`src/rtl/multicycle_pkg.sv`:
```
// Shared types and constants for the multicycle MIPS controller.
// State encoding, opcode/funct values, ALU codes and mux selects.
package multicycle_pkg;

   typedef enum logic [3:0] {
      S_FETCH    = 4'd0,
      S_DECODE   = 4'd1,
      S_MEMADR   = 4'd2,
      S_MEMREAD  = 4'd3,
      S_MEMWB    = 4'd4,
      S_MEMWRITE = 4'd5,
      S_EXECUTE  = 4'd6,
      S_ALUWB    = 4'd7,
      S_BRANCH   = 4'd8,
      S_ADDIEX   = 4'd9,
      S_ADDIWB   = 4'd10,
      S_GPIOWB   = 4'd11
   } state_t;

   localparam logic [5:0] OP_RTYPE = 6'h00;
   localparam logic [5:0] OP_J     = 6'h02;
   localparam logic [5:0] OP_JAL   = 6'h03;
   localparam logic [5:0] OP_BEQ   = 6'h04;
   localparam logic [5:0] OP_BNE   = 6'h05;
   localparam logic [5:0] OP_ADDI  = 6'h08;
   localparam logic [5:0] OP_LW    = 6'h23;
   localparam logic [5:0] OP_SW    = 6'h2B;

   localparam logic [5:0] F_ADD = 6'h20;
   localparam logic [5:0] F_SUB = 6'h22;
   localparam logic [5:0] F_AND = 6'h24;
   localparam logic [5:0] F_OR  = 6'h25;
   localparam logic [5:0] F_SLT = 6'h2A;

   localparam logic [2:0] ALU_ADD = 3'b010;
   localparam logic [2:0] ALU_SUB = 3'b110;
   localparam logic [2:0] ALU_AND = 3'b000;
   localparam logic [2:0] ALU_OR  = 3'b001;
   localparam logic [2:0] ALU_SLT = 3'b111;

   typedef enum logic [1:0] {
      ALUOP_ADD   = 2'b00,
      ALUOP_SUB   = 2'b01,
      ALUOP_FUNCT = 2'b10
   } alu_op_t;

   localparam logic [1:0] DST_RT = 2'd0;
   localparam logic [1:0] DST_RD = 2'd1;
   localparam logic [1:0] DST_RA = 2'd2;

   localparam logic [1:0] WB_ALU  = 2'd0;
   localparam logic [1:0] WB_MEM  = 2'd1;
   localparam logic [1:0] WB_GPIO = 2'd2;

   localparam logic SRCA_PC = 1'b0;
   localparam logic SRCA_A  = 1'b1;

   localparam logic [1:0] SRCB_B       = 2'd0;
   localparam logic [1:0] SRCB_FOUR    = 2'd1;
   localparam logic [1:0] SRCB_IMM     = 2'd2;
   localparam logic [1:0] SRCB_IMM_SL2 = 2'd3;

   localparam logic [1:0] PCSRC_ALU    = 2'd0;
   localparam logic [1:0] PCSRC_ALUOUT = 2'd1;
   localparam logic [1:0] PCSRC_JUMP   = 2'd2;

   // One bundle of every strobe the FSM produces in a state.
   typedef struct packed {
      logic       pc_en;
      logic       i_or_d;
      logic       mem_write;
      logic       ir_write;
      logic [1:0] reg_dst;
      logic [1:0] mem_to_reg;
      logic       reg_write;
      logic       alu_src_a;
      logic [1:0] alu_src_b;
      logic [1:0] pc_src;
      logic       illegal_op;
      logic       alu_en;
      alu_op_t    alu_op;
   } ctrl_t;

   function automatic logic is_mem_op(input logic [5:0] op);
      return (op == OP_LW) || (op == OP_SW);
   endfunction

endpackage

```
`src/rtl/multicycle_if.sv`:
```
// Point-to-point wires between the controller and the datapath.
// master = controller side, slave = datapath side.
interface multicycle_if;

   logic [5:0] Op;
   logic [5:0] Funct;
   logic       Zero;
   logic       PC_En;
   logic       I_or_D;
   logic       Mem_Write;
   logic       IR_Write;
   logic [1:0] Reg_Dst;
   logic [1:0] Mem_to_Reg;
   logic       Reg_Write;
   logic       ALU_Src_A;
   logic [1:0] ALU_Src_B;
   logic [2:0] ALU_Control;
   logic [1:0] PC_Src;
   logic       Illegal_Op;
   logic [3:0] State_o;

   modport master (
      input  Op, Funct, Zero,
      output PC_En, I_or_D, Mem_Write, IR_Write,
      output Reg_Dst, Mem_to_Reg, Reg_Write,
      output ALU_Src_A, ALU_Src_B, ALU_Control,
      output PC_Src, Illegal_Op, State_o
   );

   modport slave (
      output Op, Funct, Zero,
      input  PC_En, I_or_D, Mem_Write, IR_Write,
      input  Reg_Dst, Mem_to_Reg, Reg_Write,
      input  ALU_Src_A, ALU_Src_B, ALU_Control,
      input  PC_Src, Illegal_Op, State_o
   );

endinterface

```
`src/rtl/multicycle_control_alu_decoder.sv`:
```
// Maps the controller's ALU_Op request and the funct field to an ALU code.
// Funct_Valid flags the R-type functs the datapath supports.
module alu_decoder
   import multicycle_pkg::*;
(
   input  alu_op_t    ALU_Op,
   input  logic [5:0] Funct,
   output logic [2:0] ALU_Control,
   output logic       Funct_Valid
);

   logic [2:0] funct_ctrl;

   // Funct lookup, then select by requested operation.
   always_comb begin
      funct_ctrl  = ALU_ADD;
      Funct_Valid = 1'b1;
      unique case (Funct)
         F_ADD:   funct_ctrl = ALU_ADD;
         F_SUB:   funct_ctrl = ALU_SUB;
         F_AND:   funct_ctrl = ALU_AND;
         F_OR:    funct_ctrl = ALU_OR;
         F_SLT:   funct_ctrl = ALU_SLT;
         default: Funct_Valid = 1'b0;
      endcase

      unique case (ALU_Op)
         ALUOP_ADD:   ALU_Control = ALU_ADD;
         ALUOP_SUB:   ALU_Control = ALU_SUB;
         ALUOP_FUNCT: ALU_Control = funct_ctrl;
         default:     ALU_Control = ALU_ADD;
      endcase
   end

endmodule

```
`src/rtl/multicycle_control.sv`:
```
// Moore sequencing FSM for the multicycle MIPS datapath.
// Optional gpin instruction enabled by defining MULTICYCLE_GPIO_IN_EN.
module multicycle_control
   import multicycle_pkg::*;
#(
   parameter logic [5:0] GPIO_IN_OPCODE = 6'h3F
) (
   input  logic          clk,
   input  logic          reset,
   multicycle_if.master  ctl
);

   state_t     state_q, state_d;
   ctrl_t      c, co;
   logic [2:0] alu_ctrl;
   logic       funct_valid;

   alu_decoder u_alu_dec (
      .ALU_Op      (c.alu_op),
      .Funct       (ctl.Funct),
      .ALU_Control (alu_ctrl),
      .Funct_Valid (funct_valid)
   );

   // State register, forced to FETCH while reset is low.
   always_ff @(posedge clk or negedge reset) begin
      if (!reset) state_q <= S_FETCH;
      else        state_q <= state_d;
   end

   // Next state and per-state strobes.
   always_comb begin
      c        = '0;
      c.alu_op = ALUOP_ADD;
      state_d  = state_q;
      unique case (state_q)
         S_FETCH: begin
            c.ir_write  = 1'b1;
            c.alu_src_b = SRCB_FOUR;
            c.alu_en    = 1'b1;
            c.pc_src    = PCSRC_ALU;
            c.pc_en     = 1'b1;
            state_d     = S_DECODE;
         end
         S_DECODE: begin
            c.alu_src_b = SRCB_IMM_SL2;
            c.alu_en    = 1'b1;
            state_d     = S_FETCH;
            if (ctl.Op == OP_J) begin
               c.pc_src = PCSRC_JUMP;
               c.pc_en  = 1'b1;
            end else if (ctl.Op == OP_JAL) begin
               // ALU_Out still holds PC+4, which is the link value.
               c.pc_src     = PCSRC_JUMP;
               c.pc_en      = 1'b1;
               c.reg_write  = 1'b1;
               c.reg_dst    = DST_RA;
               c.mem_to_reg = WB_ALU;
            end else if (is_mem_op(ctl.Op)) begin
               state_d = S_MEMADR;
            end else if (ctl.Op == OP_RTYPE && funct_valid) begin
               state_d = S_EXECUTE;
            end else if (ctl.Op == OP_BEQ || ctl.Op == OP_BNE) begin
               state_d = S_BRANCH;
            end else if (ctl.Op == OP_ADDI) begin
               state_d = S_ADDIEX;
`ifdef MULTICYCLE_GPIO_IN_EN
            end else if (ctl.Op == GPIO_IN_OPCODE) begin
               state_d = S_GPIOWB;
`else
            end else if (ctl.Op == GPIO_IN_OPCODE) begin
               // gpin is not built in; it traps like any unknown opcode.
               c.illegal_op = 1'b1;
`endif
            end else begin
               c.illegal_op = 1'b1;
            end
         end
         S_MEMADR: begin
            c.alu_src_a = SRCA_A;
            c.alu_src_b = SRCB_IMM;
            c.alu_en    = 1'b1;
            state_d     = (ctl.Op == OP_SW) ? S_MEMWRITE : S_MEMREAD;
         end
         S_MEMREAD: begin
            c.i_or_d = 1'b1;
            state_d  = S_MEMWB;
         end
         S_MEMWB: begin
            c.reg_write  = 1'b1;
            c.mem_to_reg = WB_MEM;
            c.reg_dst    = DST_RT;
            state_d      = S_FETCH;
         end
         S_MEMWRITE: begin
            c.i_or_d    = 1'b1;
            c.mem_write = 1'b1;
            state_d     = S_FETCH;
         end
         S_EXECUTE: begin
            c.alu_src_a = SRCA_A;
            c.alu_src_b = SRCB_B;
            c.alu_op    = ALUOP_FUNCT;
            c.alu_en    = 1'b1;
            state_d     = S_ALUWB;
         end
         S_ALUWB: begin
            c.reg_write  = 1'b1;
            c.reg_dst    = DST_RD;
            c.mem_to_reg = WB_ALU;
            state_d      = S_FETCH;
         end
         S_BRANCH: begin
            c.alu_src_a = SRCA_A;
            c.alu_src_b = SRCB_B;
            c.alu_op    = ALUOP_SUB;
            c.alu_en    = 1'b1;
            c.pc_src    = PCSRC_ALUOUT;
            c.pc_en     = (ctl.Op == OP_BEQ) ? ctl.Zero : !ctl.Zero;
            state_d     = S_FETCH;
         end
         S_ADDIEX: begin
            c.alu_src_a = SRCA_A;
            c.alu_src_b = SRCB_IMM;
            c.alu_en    = 1'b1;
            state_d     = S_ADDIWB;
         end
         S_ADDIWB: begin
            c.reg_write  = 1'b1;
            c.reg_dst    = DST_RT;
            c.mem_to_reg = WB_ALU;
            state_d      = S_FETCH;
         end
         S_GPIOWB: begin
`ifdef MULTICYCLE_GPIO_IN_EN
            c.reg_write  = 1'b1;
            c.reg_dst    = DST_RT;
            c.mem_to_reg = WB_GPIO;
`endif
            state_d = S_FETCH;
         end
         default: state_d = S_FETCH;
      endcase
   end

   // Gate every strobe with reset so an aborted write dies immediately.
   always_comb begin
      co = reset ? c : '0;
   end

   assign ctl.PC_En       = co.pc_en;
   assign ctl.I_or_D      = co.i_or_d;
   assign ctl.Mem_Write   = co.mem_write;
   assign ctl.IR_Write    = co.ir_write;
   assign ctl.Reg_Dst     = co.reg_dst;
   assign ctl.Mem_to_Reg  = co.mem_to_reg;
   assign ctl.Reg_Write   = co.reg_write;
   assign ctl.ALU_Src_A   = co.alu_src_a;
   assign ctl.ALU_Src_B   = co.alu_src_b;
   assign ctl.ALU_Control = co.alu_en ? alu_ctrl : 3'b000;
   assign ctl.PC_Src      = co.pc_src;
   assign ctl.Illegal_Op  = co.illegal_op;
   assign ctl.State_o     = reset ? state_q : S_FETCH;

endmodule

```
`src/flat_wrapper.sv`:
```
// flat-port wrapper written by rule: the top's interface ports become plain ports
module multicycle_control_flat import multicycle_pkg::*;
#(
   parameter logic [5:0] GPIO_IN_OPCODE = 6'h3F
)
  (clk, reset, ctl_Op, ctl_Funct, ctl_Zero, ctl_PC_En, ctl_I_or_D, ctl_Mem_Write, ctl_IR_Write, ctl_Reg_Dst, ctl_Mem_to_Reg, ctl_Reg_Write, ctl_ALU_Src_A, ctl_ALU_Src_B, ctl_ALU_Control, ctl_PC_Src, ctl_Illegal_Op, ctl_State_o);
  multicycle_if ctl_i ();
  input  logic clk;
  input  logic reset;
  input wire logic [$bits(ctl_i.Op)-1:0] ctl_Op;
  input wire logic [$bits(ctl_i.Funct)-1:0] ctl_Funct;
  input wire logic [$bits(ctl_i.Zero)-1:0] ctl_Zero;
  output wire logic [$bits(ctl_i.PC_En)-1:0] ctl_PC_En;
  output wire logic [$bits(ctl_i.I_or_D)-1:0] ctl_I_or_D;
  output wire logic [$bits(ctl_i.Mem_Write)-1:0] ctl_Mem_Write;
  output wire logic [$bits(ctl_i.IR_Write)-1:0] ctl_IR_Write;
  output wire logic [$bits(ctl_i.Reg_Dst)-1:0] ctl_Reg_Dst;
  output wire logic [$bits(ctl_i.Mem_to_Reg)-1:0] ctl_Mem_to_Reg;
  output wire logic [$bits(ctl_i.Reg_Write)-1:0] ctl_Reg_Write;
  output wire logic [$bits(ctl_i.ALU_Src_A)-1:0] ctl_ALU_Src_A;
  output wire logic [$bits(ctl_i.ALU_Src_B)-1:0] ctl_ALU_Src_B;
  output wire logic [$bits(ctl_i.ALU_Control)-1:0] ctl_ALU_Control;
  output wire logic [$bits(ctl_i.PC_Src)-1:0] ctl_PC_Src;
  output wire logic [$bits(ctl_i.Illegal_Op)-1:0] ctl_Illegal_Op;
  output wire logic [$bits(ctl_i.State_o)-1:0] ctl_State_o;
  assign ctl_i.Op = ctl_Op;
  assign ctl_i.Funct = ctl_Funct;
  assign ctl_i.Zero = ctl_Zero;
  assign ctl_PC_En = ctl_i.PC_En;
  assign ctl_I_or_D = ctl_i.I_or_D;
  assign ctl_Mem_Write = ctl_i.Mem_Write;
  assign ctl_IR_Write = ctl_i.IR_Write;
  assign ctl_Reg_Dst = ctl_i.Reg_Dst;
  assign ctl_Mem_to_Reg = ctl_i.Mem_to_Reg;
  assign ctl_Reg_Write = ctl_i.Reg_Write;
  assign ctl_ALU_Src_A = ctl_i.ALU_Src_A;
  assign ctl_ALU_Src_B = ctl_i.ALU_Src_B;
  assign ctl_ALU_Control = ctl_i.ALU_Control;
  assign ctl_PC_Src = ctl_i.PC_Src;
  assign ctl_Illegal_Op = ctl_i.Illegal_Op;
  assign ctl_State_o = ctl_i.State_o;
  multicycle_control #(.GPIO_IN_OPCODE(GPIO_IN_OPCODE)) u_core (.clk(clk), .reset(reset), .ctl(ctl_i));
endmodule
```
`config.mk`:
```
export PLATFORM = asap7
export DESIGN_NAME = multicycle_control_flat
export DESIGN_NICKNAME = d
export VERILOG_FILES = /design/src/rtl/multicycle_pkg.sv /design/src/rtl/multicycle_if.sv /design/src/rtl/multicycle_control_alu_decoder.sv /design/src/rtl/multicycle_control.sv /design/src/flat_wrapper.sv
export SDC_FILE = /design/constraint.sdc
export NUM_CORES = 1
export LEC_CHECK = 0
export ABC_AREA = 1
export ABC_CLOCK_PERIOD_IN_PS = 300
export BUFFER_PORTS_ARGS = -buffer_cell BUFx2_ASAP7_75t_R
export CORE_UTILIZATION = 55
export CORNER = TC
export CTS_BUF_LIST = BUFx4_ASAP7_75t_R
export DETAILED_ROUTE_END_ITERATION = 6
export MAX_ROUTING_LAYER = M5
export PLACE_DENSITY = 0.88
export SLEW_MARGIN = 0
export SYNTH_ARGS = -nofsm -noshare
export SYNTH_HDL_FRONTEND = slang
export SYNTH_SLANG_ARGS = --single-unit
```
`constraint.sdc`:
```
# times in ps, capacitances in fF
create_clock -name clk -period 300 [get_ports clk]
set_input_delay 30 -clock clk [delete_from_list [all_inputs] [get_ports clk]]
set_output_delay 30 -clock clk [all_outputs]
set_load 0.5 [all_outputs]
```
==> flow_metrics.env, run 1 <==
export IMPL_status="finished, final reports clean"
export IMPL_die_x_um=6.721
export IMPL_drive_gt1_share_pct=42.59
export IMPL_arrival_ps=260
export IMPL_place_congestion=0.5320
export IMPL_reg_largest_list="u_core.state_q x4"
export IMPL_core_area_um2=21.32
export IMPL_finish_net_count=179
export IMPL_finalMaxSlewViolations=0
export IMPL_criticalPathCategory="flop to primary output"
export IMPL_cts_clk_slew_worst_paths_ps=11
export IMPL_end_kind="primary output"
export IMPL_route_detailed_drc=0
export IMPL_worstHoldPathType="input pin to async pin"
export IMPL_crit_chain="INVx4 > AND3x2 > INVx2 > NAND2x1 > AOI21x1 > AOI21x1 > BUFx2"
export IMPL_timing_critical_path_buf_inv=3
export IMPL_p_switching_uw=77.30
export IMPL_grt_use_total_pct=10.17
export IMPL_ant_nets=0
export IMPL_numCtsBuffers=3
export IMPL_start_kind="flop"
export IMPL_dpl_cell_area_um2=15.25
export IMPL_p_leak_nw=14.92
export IMPL_crit_family="flip-flops"
export IMPL_synth_area_um2=12.26
export IMPL_diodes=0
export IMPL_area_growth_pct=32.46
export IMPL_combinationalPowerShare_pct=70.6
export IMPL_crit_path_start="u_core.state_q[1]$_DFF_PN0_"
export IMPL_largest_register_ffs=4
export IMPL_netSwitchingFraction_pct=46.58
export IMPL_grt_pass1_wl_um=449
export IMPL_r2r_start="u_core.state_q[0]$_DFF_PN0_"
export IMPL_p_per_area_mw_per_mm2=10220
export IMPL_slowest_delay_ps=79
export IMPL_clock_sinks=4
export IMPL_clock_root_buffer="BUFx4"
export IMPL_tightest_slew_ps=59.65
export IMPL_dieArea_um2=45.17
export IMPL_cts_buffer_depth=2
export IMPL_grt_max_degree=12
export IMPL_ff2ff_setup_slack_ps=82
export IMPL_worstSkewPairLatency_ps=44
export IMPL_htreeDepth=1
export IMPL_dr_pass1_iters=2
export IMPL_die_height_um=6.721
export IMPL_fin_crit_sh_pct=96.54
export IMPL_grt_pass1_vias=1141
export IMPL_drt_wirelength_per_cell_um=1.393
export IMPL_via_per_inst=5.612
export IMPL_hpwl_um=230.5
export IMPL_synth_avg_cell_area_um2=0.1030
export IMPL_tns_ps=0
export IMPL_grt_setup_unrepaired="false"
export IMPL_row_count=17
export IMPL_overflow=0
export IMPL_vdd_drop_max_uv=3717
export IMPL_cap_viol_max_count=0
export IMPL_cp_required_ps=270
export IMPL_seq_power_share_pct=14.6
export IMPL_cts_tree="done"
export IMPL_timing_final_hold_violations=0
export IMPL_ys_seq_area_share_pct=12.37
export IMPL_slew_headroom_pct=81.36
export IMPL_final_util_pct=76.20
export IMPL_setup_viol_count_final=0
export IMPL_synth_seq_cells=4
export IMPL_clkPwrFrac_pct=14.8
export IMPL_port_buffers=35
export IMPL_drt_wl_total_um=273
export IMPL_critPathMaxFanout=5
export IMPL_drt_iter0_markers=27
export IMPL_regMostFlops="u_core.state_q"
export IMPL_yosysWarnings=1
export IMPL_initial_core_util_pct=57.52
export IMPL_critPathSlowestCell="DFFASRHQNx1"
export IMPL_stdcell_area_um2=16.24
export IMPL_boundaryPins=37
export IMPL_p_int_uw=88.62
export IMPL_finClkSkew_ps=1.155
export IMPL_min_period_ps=289.6
export IMPL_r2r_end="u_core.state_q[1]$_DFF_PN0_"
export IMPL_worst_r2r_cell_count=5
export IMPL_vias=1100
export IMPL_netlist_instances=119
export IMPL_synth_cell_type_count=26
export IMPL_clock_fmax_mhz=3453
export IMPL_critPathMostFrequentCell="AOI21x1"
==> worst max-delay path by stage <==
stage                          to  cells past startpoint  slack (ps)
2_1_floorplan  ctl_ALU_Control[0]                      5          81
3_3_place_gp   ctl_ALU_Control[0]                      7          45
3_5_place_dp   ctl_ALU_Control[0]                      7          40
4_1_cts        ctl_ALU_Control[0]                      6        0.03
5_1_grt        ctl_ALU_Control[0]                      7         0.7
6_report       ctl_ALU_Control[0]                      7          10
==> cells by family after synthesis <==
kind of cell | count (synthesis) | synth area share [%]
other cells | 2 | 0.7134
flops | 4 | 12.37
simple gates | 67 | 52.79
buf+inv | 25 | 14.03
compound gates | 21 | 20.10
==> metal layers <==
| metal | wire length [µm] | global-route usage (%) | vias up |
|---|---|---|---|
| M7 | 0 | - | - |
| M6 | 0 | - | 0 |
| M5 | 18 | 3.085 | 0 |
| M4 | 26 | 2.527 | 21 |
| M3 | 145 | 19.05 | 66 |
| M2 | 83 | 12.64 | 559 |
| M1 | - | - | 454 |
==> cells in the mapped netlist <==
cell type	count	area [µm²]
INVx1	17	0.7436
NAND2x1	17	1.487
NOR2x1	15	1.312
AND3x1	12	1.050
AND2x2	11	0.9623
AOI21x1	10	1.166
OAI21x1	7	0.8165
BUFx6f	4	0.5832
DFFASRHQNx1	4	1.516
NAND3x1	4	0.6415
NOR2x2	3	0.4374
AND2x4	1	0.1458
AND4x1	1	0.1021
AO21x1	1	0.08748
AOI211x1	1	0.1750
BUFx2	1	0.07290
BUFx4f	1	0.1166
INVx4	1	0.08748
INVx6	1	0.1166
NOR3x1	1	0.1604
OA211x2	1	0.1166
OA21x2	1	0.1021
OR2x2	1	0.08748
OR3x1	1	0.08748
TIEHIx1	1	0.04374
TIELOx1	1	0.04374
==> worst reg2reg max path: stages, from the launching register on <==
cell	delay (ps)
DFFASRHQNx1	72
BUFx3	35
NOR2x1	24
AND2x2	30
INVx1	20
OAI21x1	17
==> layout make-up <==
class | count | area (µm²)
Multi-Input combinational cell | 88 | 9.010
Tap cell | 34 | 0.9914
Clock buffer | 3 | 0.3062
Inverter | 19 | 0.9623
Tie cell | 5 | 0.2187
Timing Repair Buffer | 43 | 3.237
Fill cell | 129 | 5.074
Sequential cell | 4 | 1.516
==> repair_timing <==
item                       4_1_cts  5_1_grt
setup endpoints to repair        3        4
gates resized for setup          0        3
setup buffers                    4        2
hold endpoints to repair         4        0
hold buffers                     1        0
==> placed cells by master, fill, tap and decap left out, drive strengths merged <==
| master | instances |
|---|---|
| NOR3 | 1 |
| NOR2 | 18 |
| BUF | 46 |
| AOI211 | 1 |
| OR2 | 1 |
| NAND3 | 4 |
| AND2 | 12 |
| DFFASRHQN | 4 |
| TIELO | 1 |
| OA21 | 1 |
| TIEHI | 4 |
| AND3 | 12 |
| OAI21 | 7 |
| OR3 | 1 |
| NAND2 | 17 |
| OA211 | 1 |
| AOI21 | 10 |
| AND4 | 1 |
| AO21 | 1 |
| INV | 19 |
==> power by group through the flow <==
stage	registers, mW	clock network (mW)	logic (mW)
6_report	0.0243	0.0245	0.117
5_1_grt	0.0249	0.0256	0.122
4_1_cts	0.0253	0.0245	0.113
3_5_place_dp	0.0275	0	0.105
3_3_place_gp	0.0273	0	0.104
2_1_floorplan	0.0214	0	0.0924
==> through the flow <==
stage / setup WS, ps / total power [mW] / std cells / hold slack (ps)
2_1_floorplan: 80.89 / 0.1138 / 122 / 8.837
3_3_place_gp: 45.49 / 0.1313 / 186 / 34.27
3_5_place_dp: 40.10 / 0.1330 / 186 / 34.64
4_1_cts: 0.03159 / 0.1629 / 194 / 4.417
5_1_grt: 0.6674 / 0.1723 / 196 / 4.572
6_report: 10.38 / 0.1659 / 196 / 4.147
(Power assumes the default switching activity.)
==> inputs of run 2 (changes only) <==
Settings changed: CORE_ASPECT_RATIO set to 1.25.
==> flow_metrics.env, run 2 (synthesized netlist as in run 1, its figures left out) <==
export IMPL_status="finished, final reports clean"
export IMPL_area_growth_pct=32.46
export IMPL_path_depth=7
export IMPL_dr_wl_m4_um=27
export IMPL_dr_pass1_iters=2
export IMPL_die_height_um=7.279
export IMPL_slew_headroom_pct=76.86
export IMPL_vias=1091
export IMPL_grt_pass1_wl_um=432
export IMPL_row_count=19
export IMPL_grt_use_total_pct=9.757
export IMPL_finalMaxSlewViolations=0
export IMPL_timing_final_hold_violations=0
export IMPL_crit_family="simple AND/OR/NAND/NOR gates"
export IMPL_fin_crit_sh_pct=99.56
export IMPL_die_x_um=6.223
export IMPL_htreeDepth=1
export IMPL_p_leak_nw=14.68
export IMPL_grt_pass1_vias=1093
export IMPL_fillCellCount=118
export IMPL_reg_largest_list="u_core.state_q x4"
export IMPL_drt_iter0_markers=13
export IMPL_finish_net_count=178
export IMPL_hpwl_um=222.2
export IMPL_worst_r2r_cell_count=7
export IMPL_top_layer_used="M5"
export IMPL_drive_gt1_share_pct=40.37
export IMPL_timing_critical_path_buf_inv=2
export IMPL_final_cell_mix="32 x BUFx2, 17 x INVx1, 17 x NAND2x1, 15 x NOR2x1, 12 x AND3x1"
export IMPL_initial_core_util_pct=57.48
export IMPL_post_place_ws_ps=41.34
export IMPL_vdd_drop_max_uv=2746
export IMPL_largest_register_ffs=4
export IMPL_start_kind="flop"
export IMPL_numCtsBuffers=3
export IMPL_diodes=0
export IMPL_hold_ws_ps=5.347
export IMPL_end_kind="primary output"
export IMPL_regMostFlops="u_core.state_q"
export IMPL_drt_wl_total_um=260
export IMPL_via_per_inst=5.482
export IMPL_route_detailed_drc=0
export IMPL_clock_fmax_mhz=3348
export IMPL_tns_ps=0
export IMPL_slowest_delay_ps=78
export IMPL_min_period_ps=298.7
export IMPL_crit_chain="INVx1 > NOR2x1 > NAND2x1 > NOR2x2 > NAND2x1 > OAI21x1 > BUFx3"
export IMPL_grt_setup_unrepaired="true"
export IMPL_drt_wirelength_per_cell_um=1.307
export IMPL_finClkSkew_ps=0.7372
export IMPL_layout_setup_ws_ps=1.332
export IMPL_critPathMostFrequentCell="NAND2x1"
export IMPL_worstSkewPairLatency_ps=44
export IMPL_cts_tree="done"
export IMPL_worstHoldPathType="input pin to async pin"
export IMPL_place_congestion=0.5768
export IMPL_cap_viol_max_count=0
export IMPL_criticalPathCategory="flop to primary output"
export IMPL_overflow=0
export IMPL_clock_sinks=4
export IMPL_cts_buffer_depth=2
export IMPL_tightest_slew_ps=74.05
export IMPL_cp_required_ps=270
export IMPL_critPathMaxFanout=5
export IMPL_critPathSlowestCell="DFFASRHQNx1"
export IMPL_dieArea_um2=45.30
export IMPL_p_per_area_mw_per_mm2=10150
export IMPL_core_area_um2=21.33
export IMPL_wl_m3_um=136
export IMPL_arrival_ps=269
export IMPL_clock_root_buffer="BUFx4"
export IMPL_ant_nets=0
export IMPL_port_buffers=35
export IMPL_grt_max_degree=12
export IMPL_setup_viol_count_final=0
export IMPL_boundaryPins=37
export IMPL_cts_clk_slew_worst_paths_ps=10
export IMPL_final_common_cell="BUFx2"
export IMPL_wirelength_m2_um=81
## run 2: metrics by stage
stage	total power [mW]	util (%)	cells	instance area, µm²
floorplan	0.1138	-	122	12.39
global placement	0.1283	71.63	189	15.28
detailed placement	0.1293	71.63	189	15.28
CTS	0.1608	74.64	196	15.92
global route	0.1715	76.14	199	16.24
finish	0.1649	76.14	199	16.24
## run 2: area by class of cell
type	instances	area [µm²]	area share, %
timing repair buffer	42	3.208	19.75
multi-input combinational	88	8.938	55.03
sequential	4	1.516	9.336
tie	5	0.2187	1.347
tap	38	1.108	6.822
clock buffer	3	0.3062	1.885
inverter	19	0.9477	5.835
## run 2: worst paths after layout
check / startpoint / endpoint / slack (ps)
max: u_core.state_q[2]$_DFF_PN0_ / ctl_PC_En / 1
min: reset / u_core.state_q[3]$_DFF_PN0_ / 5
max reg2reg: u_core.state_q[1]$_DFF_PN0_ / u_core.state_q[2]$_DFF_PN0_ / 83
min reg2reg: u_core.state_q[2]$_DFF_PN0_ / u_core.state_q[0]$_DFF_PN0_ / 106
max in group asynchronous: reset / u_core.state_q[2]$_DFF_PN0_ / 282
min in group clk: ctl_Op[3] / u_core.state_q[1]$_DFF_PN0_ / 25
## run 2: report_power, final
group | internal (mW) | total (mW) | leakage [nW] | switching (mW)
Clock | 0.0177 | 0.0236 | 0.358 | 0.00589
Sequential | 0.0184 | 0.0269 | 0.610 | 0.00845
Combinational | 0.0537 | 0.114 | 13.7 | 0.0607
Total | 0.0899 | 0.165 | 14.7 | 0.0750
## run 2: timing repair
action	CTS	global route
pin swaps	0	3
endpoints found under the hold margin	4	0
setup buffers	3	3
hold buffers	1	0
gates resized for setup	0	4
setup endpoints to repair	4	4
## run 2: metal layers
layer	global-route usage (%)	up-vias
M5	3.016	0
M2	13.97	548
M3	17.03	74
M1	-	452
M4	1.990	17
M7	-	-
M6	-	0
==> inputs of run 3 (changes only) <==
Settings changed: CORE_UTILIZATION 55 to 36, PLACE_DENSITY 0.88 to not set.
==> flow_metrics.env, run 3 (synthesized netlist as in run 1, its figures left out) <==
export IMPL_arrival_ps=257
export IMPL_finish_net_count=179
export IMPL_grt_setup_unrepaired="false"
export IMPL_place_congestion=0.5234
export IMPL_vias=1020
export IMPL_vdd_drop_max_uv=4017
export IMPL_via_per_inst=4.904
export IMPL_min_period_ps=286.9
export IMPL_cts_tree="done"
export IMPL_cts_buffer_depth=2
export IMPL_critPathMaxFanout=6
export IMPL_drive_gt1_share_pct=40.74
export IMPL_largest_register_ffs=4
export IMPL_worstSkewPairLatency_ps=44
export IMPL_area_growth_pct=35.55
export IMPL_clock_sinks=4
export IMPL_drt_wl_total_um=268
export IMPL_start_kind="flop"
export IMPL_die_height_um=8.525
export IMPL_layout_setup_ws_ps=13.12
export IMPL_grt_max_degree=12
export IMPL_cap_viol_max_count=0
export IMPL_final_common_cell="BUFx2"
export IMPL_boundaryPins=37
export IMPL_htreeDepth=1
export IMPL_row_count=23
export IMPL_dr_pass1_iters=3
export IMPL_timing_final_hold_violations=0
export IMPL_fillCellCount=204
export IMPL_end_kind="primary output"
export IMPL_diodes=0
export IMPL_p_leak_nw=15.06
export IMPL_core_area_um2=32.19
export IMPL_port_buffers=35
export IMPL_criticalPathCategory="flop to primary output"
export IMPL_hpwl_um=241.2
export IMPL_finClkSkew_ps=0.7944
export IMPL_finalMaxSlewViolations=0
export IMPL_p_per_area_mw_per_mm2=10000
export IMPL_clock_fmax_mhz=3486
export IMPL_post_place_ws_ps=39.25
export IMPL_grt_use_total_pct=7.644
export IMPL_grt_pass1_vias=1078
export IMPL_reg_largest_list="u_core.state_q x4"
export IMPL_die_x_um=7.220
export IMPL_regMostFlops="u_core.state_q"
export IMPL_grt_pass1_wl_um=456
export IMPL_final_cell_mix="36 x BUFx2, 17 x INVx1, 17 x NAND2x1, 15 x NOR2x1, 12 x AND3x1"
export IMPL_tightest_slew_ps=56.20
export IMPL_dieArea_um2=61.55
export IMPL_clock_root_buffer="BUFx4"
export IMPL_crit_path_start="u_core.state_q[1]$_DFF_PN0_"
export IMPL_cp_required_ps=270
export IMPL_overflow=0
export IMPL_numCtsBuffers=3
export IMPL_worstHoldPathType="input pin to async pin"
export IMPL_slew_headroom_pct=82.44
export IMPL_initial_core_util_pct=38.09
export IMPL_drt_iter0_markers=4
export IMPL_fin_crit_sh_pct=95.63
export IMPL_tns_ps=0
export IMPL_r2r_start="u_core.state_q[0]$_DFF_PN0_"
export IMPL_drt_wirelength_per_cell_um=1.288
export IMPL_cts_clk_slew_worst_paths_ps=10
export IMPL_ant_nets=0
export IMPL_route_detailed_drc=0
export IMPL_status="finished, final reports clean"
export IMPL_setup_viol_count_final=0
==> run 3: power by group <==
| part | internal [mW] | switching [mW] |
|---|---|---|
| logic | 0.0556 | 0.0627 |
| registers | 0.0184 | 0.00590 |
| clock network | 0.0177 | 0.00596 |
| total | 0.0917 | 0.0746 |
==> run 3: metal layers <==
layer	share of wire [%]	vias up	track usage (%)	wire length, µm
M7	0	-	-	0
M6	0	0	-	0
M5	7.5	0	3.052	20
M4	9.0	17	2.139	24
M3	49	42	12.77	130
M2	35	507	10.56	93
M1	-	454	-	-
==> run 3: what timing repair did <==
item | 4_1_cts | 5_1_grt
endpoints found under the setup margin | 4 | 4
setup buffers | 6 | 1
resized for setup | 0 | 0
endpoints found under the hold margin | 4 | 0
gates cloned | 0 | 0
hold buffers | 1 | 0
==> run 3: final cells by class <==
| cell class | count | area, µm² | share of cell area [%] |
|---|---|---|---|
| Clock buffer | 3 | 0.3062 | 1.842 |
| Inverter | 19 | 0.9477 | 5.702 |
| Multi-Input combinational cell | 88 | 8.938 | 53.77 |
| Sequential cell | 4 | 1.516 | 9.123 |
| Tap cell | 46 | 1.341 | 8.070 |
| Tie cell | 5 | 0.2187 | 1.316 |
| Timing Repair Buffer | 43 | 3.353 | 20.18 |
==> run 3: worst paths after layout <==
check,to,slack (ps),depth (start not counted)
min reg2reg,u_core.state_q[0]$_DFF_PN0_,105,4
min,u_core.state_q[3]$_DFF_PN0_,6,2
min in group clk,u_core.state_q[1]$_DFF_PN0_,23,4
max reg2reg,u_core.state_q[2]$_DFF_PN0_,87,7
max,ctl_PC_En,13,7
max in group asynchronous,u_core.state_q[1]$_DFF_PN0_,282,2
==> run 3: worst max-delay path: stages, from the launching register on <==
cell	delay [ps]
DFFASRHQNx1	72
BUFx6f	30
AND2x2	25
NAND2x1	23
NOR2x2	15
NAND2x1	16
OAI21x1	11
BUFx2	20
==> run 3: stage by stage <==
| stage | total power, mW | instance area [µm²] | hold WS, ps | utilization [%] | cells |
|---|---|---|---|---|---|
| global placement | 0.1299 | 15.51 | 34.95 | 48.19 | 197 |
| CTS | 0.1666 | 16.48 | 5.531 | 51.18 | 207 |
| finish | 0.1663 | 16.62 | 5.585 | 51.63 | 208 |
| floorplan | 0.1138 | 12.39 | 8.837 | - | 122 |
| detailed placement | 0.1301 | 15.51 | 34.98 | 48.19 | 197 |
| global route | 0.1750 | 16.62 | 6.025 | 51.63 | 208 |
